### config.mk
export PLATFORM = asap7
export DESIGN_NAME = quantum_preempt_ctrl
export DESIGN_NICKNAME = d
export VERILOG_FILES = /design/src/rtl/cpu_pkg.sv /design/src/rtl/quantum_counter.sv /design/src/rtl/quantum_preempt_ctrl.sv
export SDC_FILE = /design/constraint.sdc
export NUM_CORES = 1
export LEC_CHECK = 0
export ABC_CLOCK_PERIOD_IN_PS = 420
export BUFFER_PORTS_ARGS = -buffer_cell BUFx4_ASAP7_75t_R
export CORE_MARGIN = 1
export CORE_UTILIZATION = 30
export CORNER = WC
export DETAILED_ROUTE_END_ITERATION = 12
export PLACE_DENSITY = 0.66
export SYNTH_ARGS = -nofsm -noshare
export SYNTH_HDL_FRONTEND = slang
export SYNTH_SLANG_ARGS = --single-unit
export TNS_END_PERCENT = 50
### constraint.sdc
# times in ps, capacitances in fF
create_clock -name clock -period 420 [get_ports clock]
set_input_delay 63 -clock clock [delete_from_list [all_inputs] [get_ports clock]]
set_output_delay 63 -clock clock [all_outputs]
set_load 3 [all_outputs]
### src/rtl/cpu_pkg.sv
// Shared CPU definitions: trap opcodes, preemption FSM states and the OS entry
// vectors that the PC-select logic and this controller must agree on.
package cpu_pkg;
  localparam logic [5:0] OP_IN  = 6'b011101;
  localparam logic [5:0] OP_OUT = 6'b011110;
  localparam logic [5:0] OP_FIM = 6'b011111;

  typedef enum logic [1:0] {KERNEL, RUN, WAIT} state_t;

  // OS routine entry addresses, shared with the CPU's PC mux
  localparam int NUM_OS_VEC = 5;
  localparam logic [NUM_OS_VEC-1:0][31:0] OS_VEC = {32'd236, 32'd180, 32'd160, 32'd92, 32'd73};
endpackage

### src/rtl/quantum_counter.sv
// Loadable up-counter with clear/enable and a terminal-count compare against TC.
module quantum_counter #(
  parameter int CNT_W = 8,
  parameter logic [CNT_W-1:0] TC = 8
) (
  input  logic             clock,
  input  logic             reset,
  input  logic             clr,
  input  logic             load,
  input  logic [CNT_W-1:0] loadVal,
  input  logic             en,
  output logic [CNT_W-1:0] count,
  output logic             tc
);
  always_ff @(posedge clock) begin
    if (!reset)    count <= '0;
    else if (clr)  count <= '0;
    else if (load) count <= loadVal;
    else if (en)   count <= count + 1'b1;
  end

  assign tc = (count == TC);
endmodule

### src/rtl/quantum_preempt_ctrl.sv
// Preemption/trap controller ahead of PC select: quantum expiry, user I/O and
// end-of-process traps, plus the PC the OS save routine must store.
module quantum_preempt_ctrl import cpu_pkg::*; #(
  parameter int         QUANTUM = 8,
  parameter logic [5:0] OP_IN   = cpu_pkg::OP_IN,
  parameter logic [5:0] OP_OUT  = cpu_pkg::OP_OUT,
  parameter logic [5:0] OP_FIM  = cpu_pkg::OP_FIM,
  parameter int         CNT_W   = 8
) (
  input  logic             clock,
  input  logic             reset,
  input  logic [31:0]      pc,
  input  logic [5:0]       opcode,
  input  logic [31:0]      processo_atual,
  input  logic             halt,
  input  logic             ctx_resume,
  output logic             troca_contexto,
  output logic             io_trap,
  output logic             fim_processo,
  output logic [31:0]      pc_salvo,
  output logic [CNT_W-1:0] quantum_restante
);
  localparam logic [CNT_W-1:0] QMAX = CNT_W'(QUANTUM);

  state_t           state, nextState;
  logic [CNT_W-1:0] count;
  logic             tc, kernelPid, evOk, isFim, isIo, anyEv;

  assign kernelPid = (processo_atual == 32'd0);
  assign isFim     = (opcode == OP_FIM);
  assign isIo      = (opcode == OP_IN) || (opcode == OP_OUT);
  // An instruction retires in RUN only when nothing else owns the cycle;
  // reset also masks pulses so a request coinciding with reset is dropped.
  assign evOk      = reset && (state == RUN) && !kernelPid && !ctx_resume && !halt;
  assign anyEv     = troca_contexto || io_trap || fim_processo;

  quantum_counter #(.CNT_W(CNT_W), .TC(QMAX)) uCnt (
    .clock  (clock),
    .reset  (reset),
    .clr    ((state != RUN) || kernelPid || ctx_resume || anyEv),
    .load   (1'b0),
    .loadVal('0),
    .en     (evOk),
    .count  (count),
    .tc     (tc)
  );

  always_ff @(posedge clock) begin
    if (!reset) state <= KERNEL;
    else        state <= nextState;
  end

  always_comb begin
    nextState = state;
    case (state)
      KERNEL: if (ctx_resume && !kernelPid) nextState = RUN;
      RUN: begin
        if (kernelPid)  nextState = KERNEL;
        else if (anyEv) nextState = WAIT;
      end
      WAIT: begin
        if (ctx_resume)     nextState = RUN;
        else if (kernelPid) nextState = KERNEL;
      end
      default: nextState = KERNEL;
    endcase
  end

  always_comb begin
    fim_processo   = evOk && isFim;
    io_trap        = evOk && !isFim && isIo;
    troca_contexto = evOk && !isFim && !isIo && tc;
  end

  always_ff @(posedge clock) begin
    if (!reset)                               pc_salvo <= '0;
    else if (fim_processo || troca_contexto)  pc_salvo <= pc;
    else if (io_trap)                         pc_salvo <= pc + 32'd1;
  end

  assign quantum_restante = (count >= QMAX) ? '0 : QMAX - count;
endmodule

# ---- Yosys cells after proc, flatten, opt, wreduce, memory -nomap -nowiden
# Index checks and enable logic that the tools add are counted.
dict set report classes {
  n_reduce_logical 27
  n_lt_le_gt_ge 1
  muxes 9
  eq_ne 10
  addsub 3
  bitwise 1
}
# operator n
set op_table {}
lappend op_table {{$mux W32} 2}
lappend op_table {{$add A32 B1 Y32 const B} 1}
lappend op_table {{$logic_not A32 Y1} 1}
lappend op_table {{$eq A6 B5 Y1 const B} 3}
lappend op_table {{$logic_and A1 B1 Y1} 10}
lappend op_table {{$mux W2} 5}
lappend op_table {{$add A8 B1 Y8 const B} 1}
lappend op_table {{$eq A8 B4 Y1 const B} 1}
lappend op_table {{$ge A8 B4 Y1 const B} 1}
lappend op_table {{$mux W8} 1}
lappend op_table {{$sub A4 B8 Y8 const A} 1}
lappend op_table {{$logic_or A1 B1 Y1} 7}
lappend op_table {{$ne A3 B3 Y1 const B} 2}
lappend op_table {{$pmux W2 S3} 1}
lappend op_table {{$logic_not A1 Y1} 5}
lappend op_table {{$reduce_and A3 Y1} 1}
lappend op_table {{$eq A2 B1 Y1 const B} 1}
lappend op_table {{$eq A2 B2 Y1 const B} 1}
lappend op_table {{$logic_not A2 Y1} 1}
lappend op_table {{$ne A2 B1 Y1 const B} 1}
lappend op_table {{$ne A2 B2 Y1 const B} 1}
lappend op_table {{$reduce_bool A2 Y1} 1}
lappend op_table {{$reduce_or A2 Y1} 1}
lappend op_table {{$not A1 Y1} 1}
dict set report word_totals {
  input_bits 74
  elab_cells 54
  reg_bits 42
}

# ---- Depth between registers and ports, before layout
# Gate-level depths: netlist (run 1).
dict set report depth {
  depth_word 13
  mapped_depth 10
}

# ---- By module
# A second synthesis (run 1) with hierarchy kept.
dict set report unflattened {
  hier_cells 464
  hier_area_um2 50.418
}
# mod cells_per_inst area_per_inst_um2 instances
set modules_own_cells {}
lappend modules_own_cells {quantum_preempt_ctrl 396 42.603 1}
lappend modules_own_cells {quantum_counter 68 7.815 1}

# ---- Least setup slack after synthesis (run 1)
# OpenSTA, ideal clock, no wires.
dict set report synth_timing {
  path_type {flip-flop to output port}
  start {reg state[1]}
  end {out troca_contexto}
  arrival_time_ps 396.0
  n_path_buf 1
  t_required_ps 357.0
  slack_ps -39.0
  path_stages_with_launch 7
  path_cell_list {DFFHQNx1 > INVx1 > OR4x1 > OR2x2 > BUFx2 > NOR2x1 > AND5x1}
}
dict set report synth_via {
  elab_chain_len 8
}
# element line
set synth_rtl {}
lappend synth_rtl {{start: declaration} quantum_preempt_ctrl.sv:25} ;# state_t state, nextState;
lappend synth_rtl {{start signal: assignment} quantum_preempt_ctrl.sv:50} ;# else state <= nextState;
lappend synth_rtl {{$eq A2 B1 Y1} quantum_preempt_ctrl.sv:34} ;# assign evOk = reset && (state == RUN) && !kernelPid && !ctx_resume && !halt;
lappend synth_rtl {{$logic_and A1 B1 Y1 (4 in series)} quantum_preempt_ctrl.sv:34}
lappend synth_rtl {{$logic_and A1 B1 Y1 (3 in series)} quantum_preempt_ctrl.sv:72} ;# troca_contexto = evOk && !isFim && !isIo && tc;
lappend synth_rtl {{end: declaration} quantum_preempt_ctrl.sv:17} ;# output logic troca_contexto,
# Every way passes these cells.

# ---- Worst setup path after layout (run 1)
# Ends and elaborated chain as after synthesis.

==> reports/summary.md, run 1 <==
### Timing
* 2060 MHz — maximum clock rate
* 0 — Final Hold Vio Count
* -65.39 ps — Worst Slack Setup Final
* yes — setup repair after global routing missed its margin
* 485.4 ps — time the worst path needs with I/O delays and setup
* 117.5 ps — Tightest Pin Transition
* 0 — number of max-slew violations in the final report
* 28 — final setup vio count
* 0.6327 — Slew Limit Headroom
* 6.965 ps — skew final
* 1.156 — share of the cycle needed by the critical path after routing

### Clock network
* 0 — hold bufs inserted after CTS
* built — CTS tree
* 42 — CTS Sinks
* 2 — maximum clock path buffer count
* 2 — H-tree depth reported by CTS
* 39 ps — clock transition at the registers of the reported paths
* 5 — total CTS buffers
* BUFx4_ASAP7_75t_R — master cell of the clock root buffer
* 83 ps — clock insertion delay at the later pin of the skew report

### Setup path
* 5 — peak fanout along the critical path
* 89 ps — crit-path max cell delay
* 422 ps — arrival time at the worst endpoint
* INVx1, OR4x1, OR2x2, BUFx6f, NOR2x2, AND5x2, BUFx6f — Cell Chain, Critical Path
* flip-flop — critical path launch point type
* reg -> out — kind of critical path
* DFFHQNx1_ASAP7_75t_R — slowest stage cell, crit path
* BUFx6f_ASAP7_75t_R — dominant cell type by count on the critical path
* primary output — capturing element type of the critical path
* 357 ps — Worst Path Required

### Global route
* 0.06624 — overall track demand over capacity in global routing
* 27 — maximum number of pins on one net before global-route repair
* 0 — total grt overflow
* 4023 — vias in the first global route
* 1816 microns — global-route wire length before repair

### Synth
* DFFHQNx1_ASAP7_75t_R — dominant cell type by area after synthesis
* DFFHQNx1_ASAP7_75t_R 26%, XOR2x1_ASAP7_75t_R 6.7%, NAND2x1_ASAP7_75t_R 6.3% — cell types occupying the most area after synthesis
* 0.1275 sq um — average cell area after synthesis
* DFFHQNx1_ASAP7_75t_R — main flop type after synthesis
* INVx1_ASAP7_75t_R — most repeated cell in the gate-level netlist after synthesis
* 42 — synthesis-stage register bit count
* 46.93 sq um — total standard cell area after synthesis
* 37 — Cell variety after synth
* 1 — Syn. warnings
* 0.2610 — sequential area share after synthesis
* 0 — Async SR Flop Fraction
* 0.2610 — share of the synthesized area in the top cell type
* 43 x INVx1_ASAP7_75t_R, 42 x DFFHQNx1_ASAP7_75t_R, 34 x NAND2x1_ASAP7_75t_R — most instantiated cells after synthesis
* 368 — gate count after technology mapping

### Power and ir drop
* 0.486 — share of power burned in registers
* 0.315 — clock network power share
* 46.01 uW — switching power summed over all nets
* 1058 nW — leakage power of the design
* 2882 nW/um^2 — pwr dens
* 0.200 — share of total power in combinational logic
* 0.001364 V — VDD IR max
* 0.2392 — switching part of the total power
* 145.3 uW — internal power

### Final layout
* 29.06 sq um — total area of multi-input combinational cells
* 42.25% — P&R area growth vs syn
* 774 — FILL cells
* 0.4309 — post-layout utilization of the core
* 0.5405 — fraction of layout instances using a drive strength above 1
* 12.25 sq um — area used by sequential logic in the layout
* 604 — Total Nets Final
* 66.76 sq um — final standard cell area without fillers
* 0 — antenna fix cells
* 623 — final non-filler cell total

### Outcome
* negative setup slack — violations in the final reports
* finished with violations — status

### Hold path
* in -> reg — Min-Delay Path Class

### Placed design
* 0.5574 — placer congestion estimate
* 112 — I/O Buffers
* 601 — Inst Count DP
* 62.96 sq um — standard cell area after detailed placement
* 946.1 microns — placed wire-length estimate

### Routing
* 0 — final routed DRC violation total
* 6.244 — Vias per Instance
* 71 — Starting DRT DRC Count
* 3890 — DR vias
* 0 — Routed Antenna Nets
* 1158 microns — Final Routed Wirelength
* 3 — iteration count of the initial detailed-routing pass
* 1.859 microns — average wire per cell in the routed design

### Floorplan
* 0.3029 — Starting Density
* 14.51 microns — die height
* 14.51 microns — die width
* 210.5 sq um — DIE AREA
* 46 — number of standard-cell rows in the floorplan
* 154.9 sq um — Core Footprint
* 117 — number of I/O pins

### Flow run
* 0 — # Max-Cap Violations

-- layer usage --
metal / track usage / wire length (microns) / vias up
M1: - / - / 1558
M2: 0.1325 / 419 / 2006
M3: 0.1383 / 570 / 240
M4: 0.02018 / 86 / 86
M5: 0.03068 / 81 / 0
M6: 0 / 0 / 0
M7: 0 / 0 / -
-- final cells by class --
class / count / area share
multi-input combinational: 234 / 0.4352
tie: 4 / 0.002621
timing repair buffer: 200 / 0.2959
tap: 92 / 0.04018
sequential: 42 / 0.1834
inverter: 43 / 0.02905
clock buffer: 8 / 0.01354
-- registers in the layout, summed over array words and instances (netlist names) --
| signal | cells |
|---|---|
| pc_salvo | 32 |
| state | 2 |
| uCnt.count | 8 |
-- through the flow --
step / hold WS, ps / setup WS (ps) / power (mW) / TNS (ps)
after CTS: 34.05 / -69.57 / 0.1922 / -501.2
after detailed placement: 102.9 / -36.73 / 0.1343 / -1337
after floorplan: 84.15 / -24.54 / 0.1102 / -748.9
after global placement: 100.7 / -33.68 / 0.1339 / -1237
final: 35.33 / -65.39 / 0.1924 / -457.4
after global routing: 35.33 / -80.30 / 0.1972 / -835.6
-- cell usage in the layout (no fill, tap or decap), types with 4 or more instances in the layout --
cell type,netlist,routed
BUFx4_ASAP7_75t_R,1,116
BUFx6f_ASAP7_75t_R,9,17
AND3x2_ASAP7_75t_R,3,4
DFFHQNx1_ASAP7_75t_R,42,42
AND3x4_ASAP7_75t_R,5,5
NAND2x1_ASAP7_75t_R,34,28
OA31x2_ASAP7_75t_R,7,7
TIELOx1_ASAP7_75t_R,1,4
AND4x1_ASAP7_75t_R,12,12
OR2x2_ASAP7_75t_R,5,5
AND5x1_ASAP7_75t_R,15,13
AND5x2_ASAP7_75t_R,4,6
OR3x1_ASAP7_75t_R,7,6
AND2x2_ASAP7_75t_R,8,8
OA211x2_ASAP7_75t_R,23,23
BUFx3_ASAP7_75t_R,12,6
INVx1_ASAP7_75t_R,43,41
XOR2x2_ASAP7_75t_R,5,5
BUFx2_ASAP7_75t_R,23,63
AOI211x1_ASAP7_75t_R,8,8
XOR2x1_ASAP7_75t_R,18,18
OR4x1_ASAP7_75t_R,12,12
NOR2x1_ASAP7_75t_R,11,10
AOI21x1_ASAP7_75t_R,4,4
AND3x1_ASAP7_75t_R,20,19
NOR3x1_ASAP7_75t_R,7,7
AO21x1_ASAP7_75t_R,11,11
NAND2x2_ASAP7_75t_R,0,6
-- worst paths after layout --
check | startpoint | to | slack (ps) | cells after the start
max | state[1] | troca_contexto | -65 | 7
min | pc[25] | pc_salvo[25] | 35 | 3
max reg2reg | state[1] | pc_salvo[30] | -21 | 9
min reg2reg | pc_salvo[18] | pc_salvo[18] | 104 | 2
-- critical path, delay by kind of cell (launching register included) --
family,cells,cell delay [ps]
flops,1,89
simple gates,4,168
buf+inv,3,81
-- cells by family (layout without fill, tap and decap cells) --
family | count (synthesis) | after routing | synth area share
and+or+nand+nor | 152 | 152 | 0.3501
buffers and inverters | 91 | 251 | 0.1358
AOI/OAI and AO/OA | 56 | 56 | 0.1572
DFF | 42 | 42 | 0.2610
xor gates and xnor gates | 26 | 26 | 0.09506
other | 1 | 4 | 0.0009320
-- repair_timing --
item	CTS	global route
pin swaps	14	8
cloned	2	2
gates resized for setup	22	20
setup buffers	8	4
setup endpoints to repair	35	45
-- power by group through the flow --
stage,clock [mW],sequential (mW),combinational [mW]
4_1_cts,0.0611,0.0934,0.0376
5_1_grt,0.0638,0.0933,0.0401
3_3_place_gp,0,0.0973,0.0365
3_5_place_dp,0,0.0973,0.0369
6_report,0.0606,0.0934,0.0384
2_1_floorplan,0,0.0974,0.0128
Note: power is estimated with default switching activity, not from simulation.
==> run 2, diff against run 1 <==
--- a/config.mk
+++ b/config.mk
@@ -12,6 +12,7 @@
 export CORNER = WC
 export DETAILED_ROUTE_END_ITERATION = 12
 export PLACE_DENSITY = 0.66
+export SKIP_LAST_GASP = 1
 export SYNTH_ARGS = -nofsm -noshare
 export SYNTH_HDL_FRONTEND = slang
 export SYNTH_SLANG_ARGS = --single-unit
==> run 2 against run 1 <==
  * The flow still finishes with violations (negative setup slack)
  * Design area decreased by 0.39%
  * Total power is 0.29% lower
  * Sequential share of layout area increased by 0.072 points
  * Clock power about the same
  * Die area stayed put
  * Flip-flop and latch count unchanged
  * Register-to-register slack better by 2 ps
==> reports/summary.md, run 2 (synthesis results as in run 1) <==
### Clock network
* 39 ps — clock transition at the registers of the reported paths, about the same
* 83 ps — clock insertion delay at the later pin of the skew report, about the same
* BUFx4_ASAP7_75t_R — master cell of the clock root buffer, unchanged
* 2 — maximum clock path buffer count, unchanged
* built — CTS tree, unchanged
* 2 — H-tree depth reported by CTS, unchanged
* 0 — hold bufs inserted after CTS, unchanged
* 42 — CTS Sinks, unchanged
* 5 — total CTS buffers, unchanged

### Routing
* 0 — Routed Antenna Nets, unchanged
* 0 — final routed DRC violation total, unchanged
* 4 — iteration count of the initial detailed-routing pass, was 3
* 3844 — DR vias, was 3890
* 6.160 — Vias per Instance, was 6.244
* 1.856 microns — average wire per cell in the routed design, was 1.859 microns
* 1158 microns — Final Routed Wirelength, unchanged
* 84 — Starting DRT DRC Count, was 71

### Final layout
* 32 — flip-flop count of the largest register after layout, unchanged
* pc_salvo (32), uCnt.count (8), state (2) — biggest regs, unchanged
* 0.5376 — fraction of layout instances using a drive strength above 1, was 0.5405
* 605 — Total Nets Final, was 604
* 0 — antenna fix cells, unchanged
* 66.50 sq um — final standard cell area without fillers, was 66.76 sq um
* BUFx4_ASAP7_75t_R — most frequent standard cell in the layout excluding fill and tap cells, unchanged
* pc_salvo — Reg with most FFs, unchanged
* 116 x BUFx4_ASAP7_75t_R, 64 x BUFx2_ASAP7_75t_R, 42 x INVx1_ASAP7_75t_R, 42 x DFFHQNx1_ASAP7_75t_R, 28 x NAND2x1_ASAP7_75t_R — most frequent cells in the layout, was 116 x BUFx4_ASAP7_75t_R, 63 x BUFx2_ASAP7_75t_R, 42 x DFFHQNx1_ASAP7_75t_R
* 41.69% — P&R area growth vs syn, was 42.25%

### Timing
* 35.55 ps — hold slack, was 35.33 ps
* 0 — number of max-slew violations in the final report, unchanged
* 484.1 ps — time the worst path needs with I/O delays and setup, was 485.4 ps
* 29 — final setup vio count, was 28
* 1.153 — share of the cycle needed by the critical path after routing, was 1.156
* 0 — Final Hold Vio Count, unchanged
* -64.06 ps — Worst Slack Setup Final, was -65.39 ps
* 2066 MHz — maximum clock rate, was 2060 MHz
* 118.4 ps — Tightest Pin Transition, was 117.5 ps
* 6.768 ps — skew final, was 6.965 ps
* yes — setup repair after global routing missed its margin, unchanged
* 0.6300 — Slew Limit Headroom, was 0.6327

### Placed design
* 946.1 microns — placed wire-length estimate, unchanged
* 62.96 sq um — standard cell area after detailed placement, unchanged
* 0.5574 — placer congestion estimate, unchanged
* 112 — I/O Buffers, unchanged
* -36.73 ps — minimum setup slack after placement, unchanged

### Setup path
* state[1] — crit path launch, unchanged
* flip-flop — critical path launch point type, unchanged
* primary output — capturing element type of the critical path, unchanged
* state[1] — reg2reg start, unchanged
* -19 ps — Register-to-Register Setup Slack, was -21 ps
* troca_contexto — worst setup path endpoint, unchanged
* 5 — peak fanout along the critical path, unchanged
* pc_salvo[30] — FF-to-FF End, unchanged
* reg -> out — kind of critical path, unchanged
* 357 ps — Worst Path Required, about the same
* 421 ps — arrival time at the worst endpoint, was 422 ps
* 9 — R2R cell count, unchanged

### Power and ir drop
* 0.001365 V — VDD IR max, was 0.001364 V
* 1052 nW — leakage power of the design, was 1058 nW
* 2885 nW/um^2 — pwr dens, was 2882 nW/um^2

### Global route
* 0 — total grt overflow, unchanged
* 0.06641 — overall track demand over capacity in global routing, was 0.06624
* 27 — maximum number of pins on one net before global-route repair, unchanged
* 4027 — vias in the first global route, was 4023
* 1818 microns — global-route wire length before repair, was 1816 microns

### Flow run
* 0 — # Max-Cap Violations, unchanged

### Outcome
* finished with violations — status, unchanged
* negative setup slack — violations in the final reports, unchanged

### Floorplan
* 154.9 sq um — Core Footprint, unchanged
* 14.51 microns — die width, unchanged
* 46 — number of standard-cell rows in the floorplan, unchanged
* 14.51 microns — die height, unchanged
* 210.5 sq um — DIE AREA, unchanged
* 117 — number of I/O pins, unchanged
* 0.3029 — Starting Density, unchanged

### Hold path
* in -> reg — Min-Delay Path Class, unchanged

-- run 2: changes by cell type in the layout (fill, tap and decap cells not counted), sizes merged --
cell and delta:
BUF +1
-- run 2: final cells by class --
type | instances | area (sq um)
fill | 776 | 88.43
tie | 4 | 0.1750
multi-input combinational | 234 | 28.88
timing repair buffer | 201 | 19.71
inverter | 43 | 1.895
clock buffer | 8 | 0.9040
tap | 92 | 2.683
sequential | 42 | 12.25
-- run 2: repair_timing --
action                     in CTS  in global routing
resized for setup              22                 13
cloned                          2                  3
hold endpoints to repair        0                  0
pin swaps                      11                  9
setup endpoints to repair      35                 45
setup buffers                   8                  4
-- run 2: metal layers --
| metal | wire [microns] | GRT usage |
|---|---|---|
| M4 | 87 | 0.02018 |
| M5 | 81 | 0.03068 |
| M3 | 573 | 0.1396 |
| M2 | 416 | 0.1318 |
| M7 | 0 | 0 |
| M6 | 0 | 0 |
-- run 2: how the worst min path moves through the flow --
stage,from,end,slack (ps),cells after the start
6_report,pc[25],pc_salvo[25],36,3
3_5_place_dp,pc_salvo[1],pc_salvo[1],103,2
2_1_floorplan,pc[15],pc_salvo[15],84,2
4_1_cts,pc[25],pc_salvo[25],34,3
3_3_place_gp,pc_salvo[1],pc_salvo[1],101,2
5_1_grt,pc[25],pc_salvo[25],35,3
-- run 2: critical path, stage by stage, from the launching register on --
cell and delay (ps):
DFFHQNx1_ASAP7_75t_R 89, INVx1_ASAP7_75t_R 21, OR4x1_ASAP7_75t_R 57, OR2x2_ASAP7_75t_R 43, BUFx6f_ASAP7_75t_R 31, NOR2x2_ASAP7_75t_R 16, AND5x2_ASAP7_75t_R 51, BUFx6f_ASAP7_75t_R 29
-- run 2: metrics by stage --
step	util	setup TNS (ps)	std cells	total power [mW]
global placement	0.4064	-1237	601	0.1339
global route	0.4292	-909.6	624	0.1967
detailed placement	0.4064	-1337	601	0.1343
CTS	0.4235	-504.4	618	0.1922
floorplan	-	-748.9	371	0.1102
finish	0.4292	-449.6	624	0.1918
-- run 2: where the power goes --
| group | internal (mW) | switching, mW |
|---|---|---|
| Clock | 0.0298 | 0.0306 |
| Combinational | 0.0222 | 0.0149 |
| Sequential | 0.0931 | 0.000222 |
| Total | 0.145 | 0.0457 |
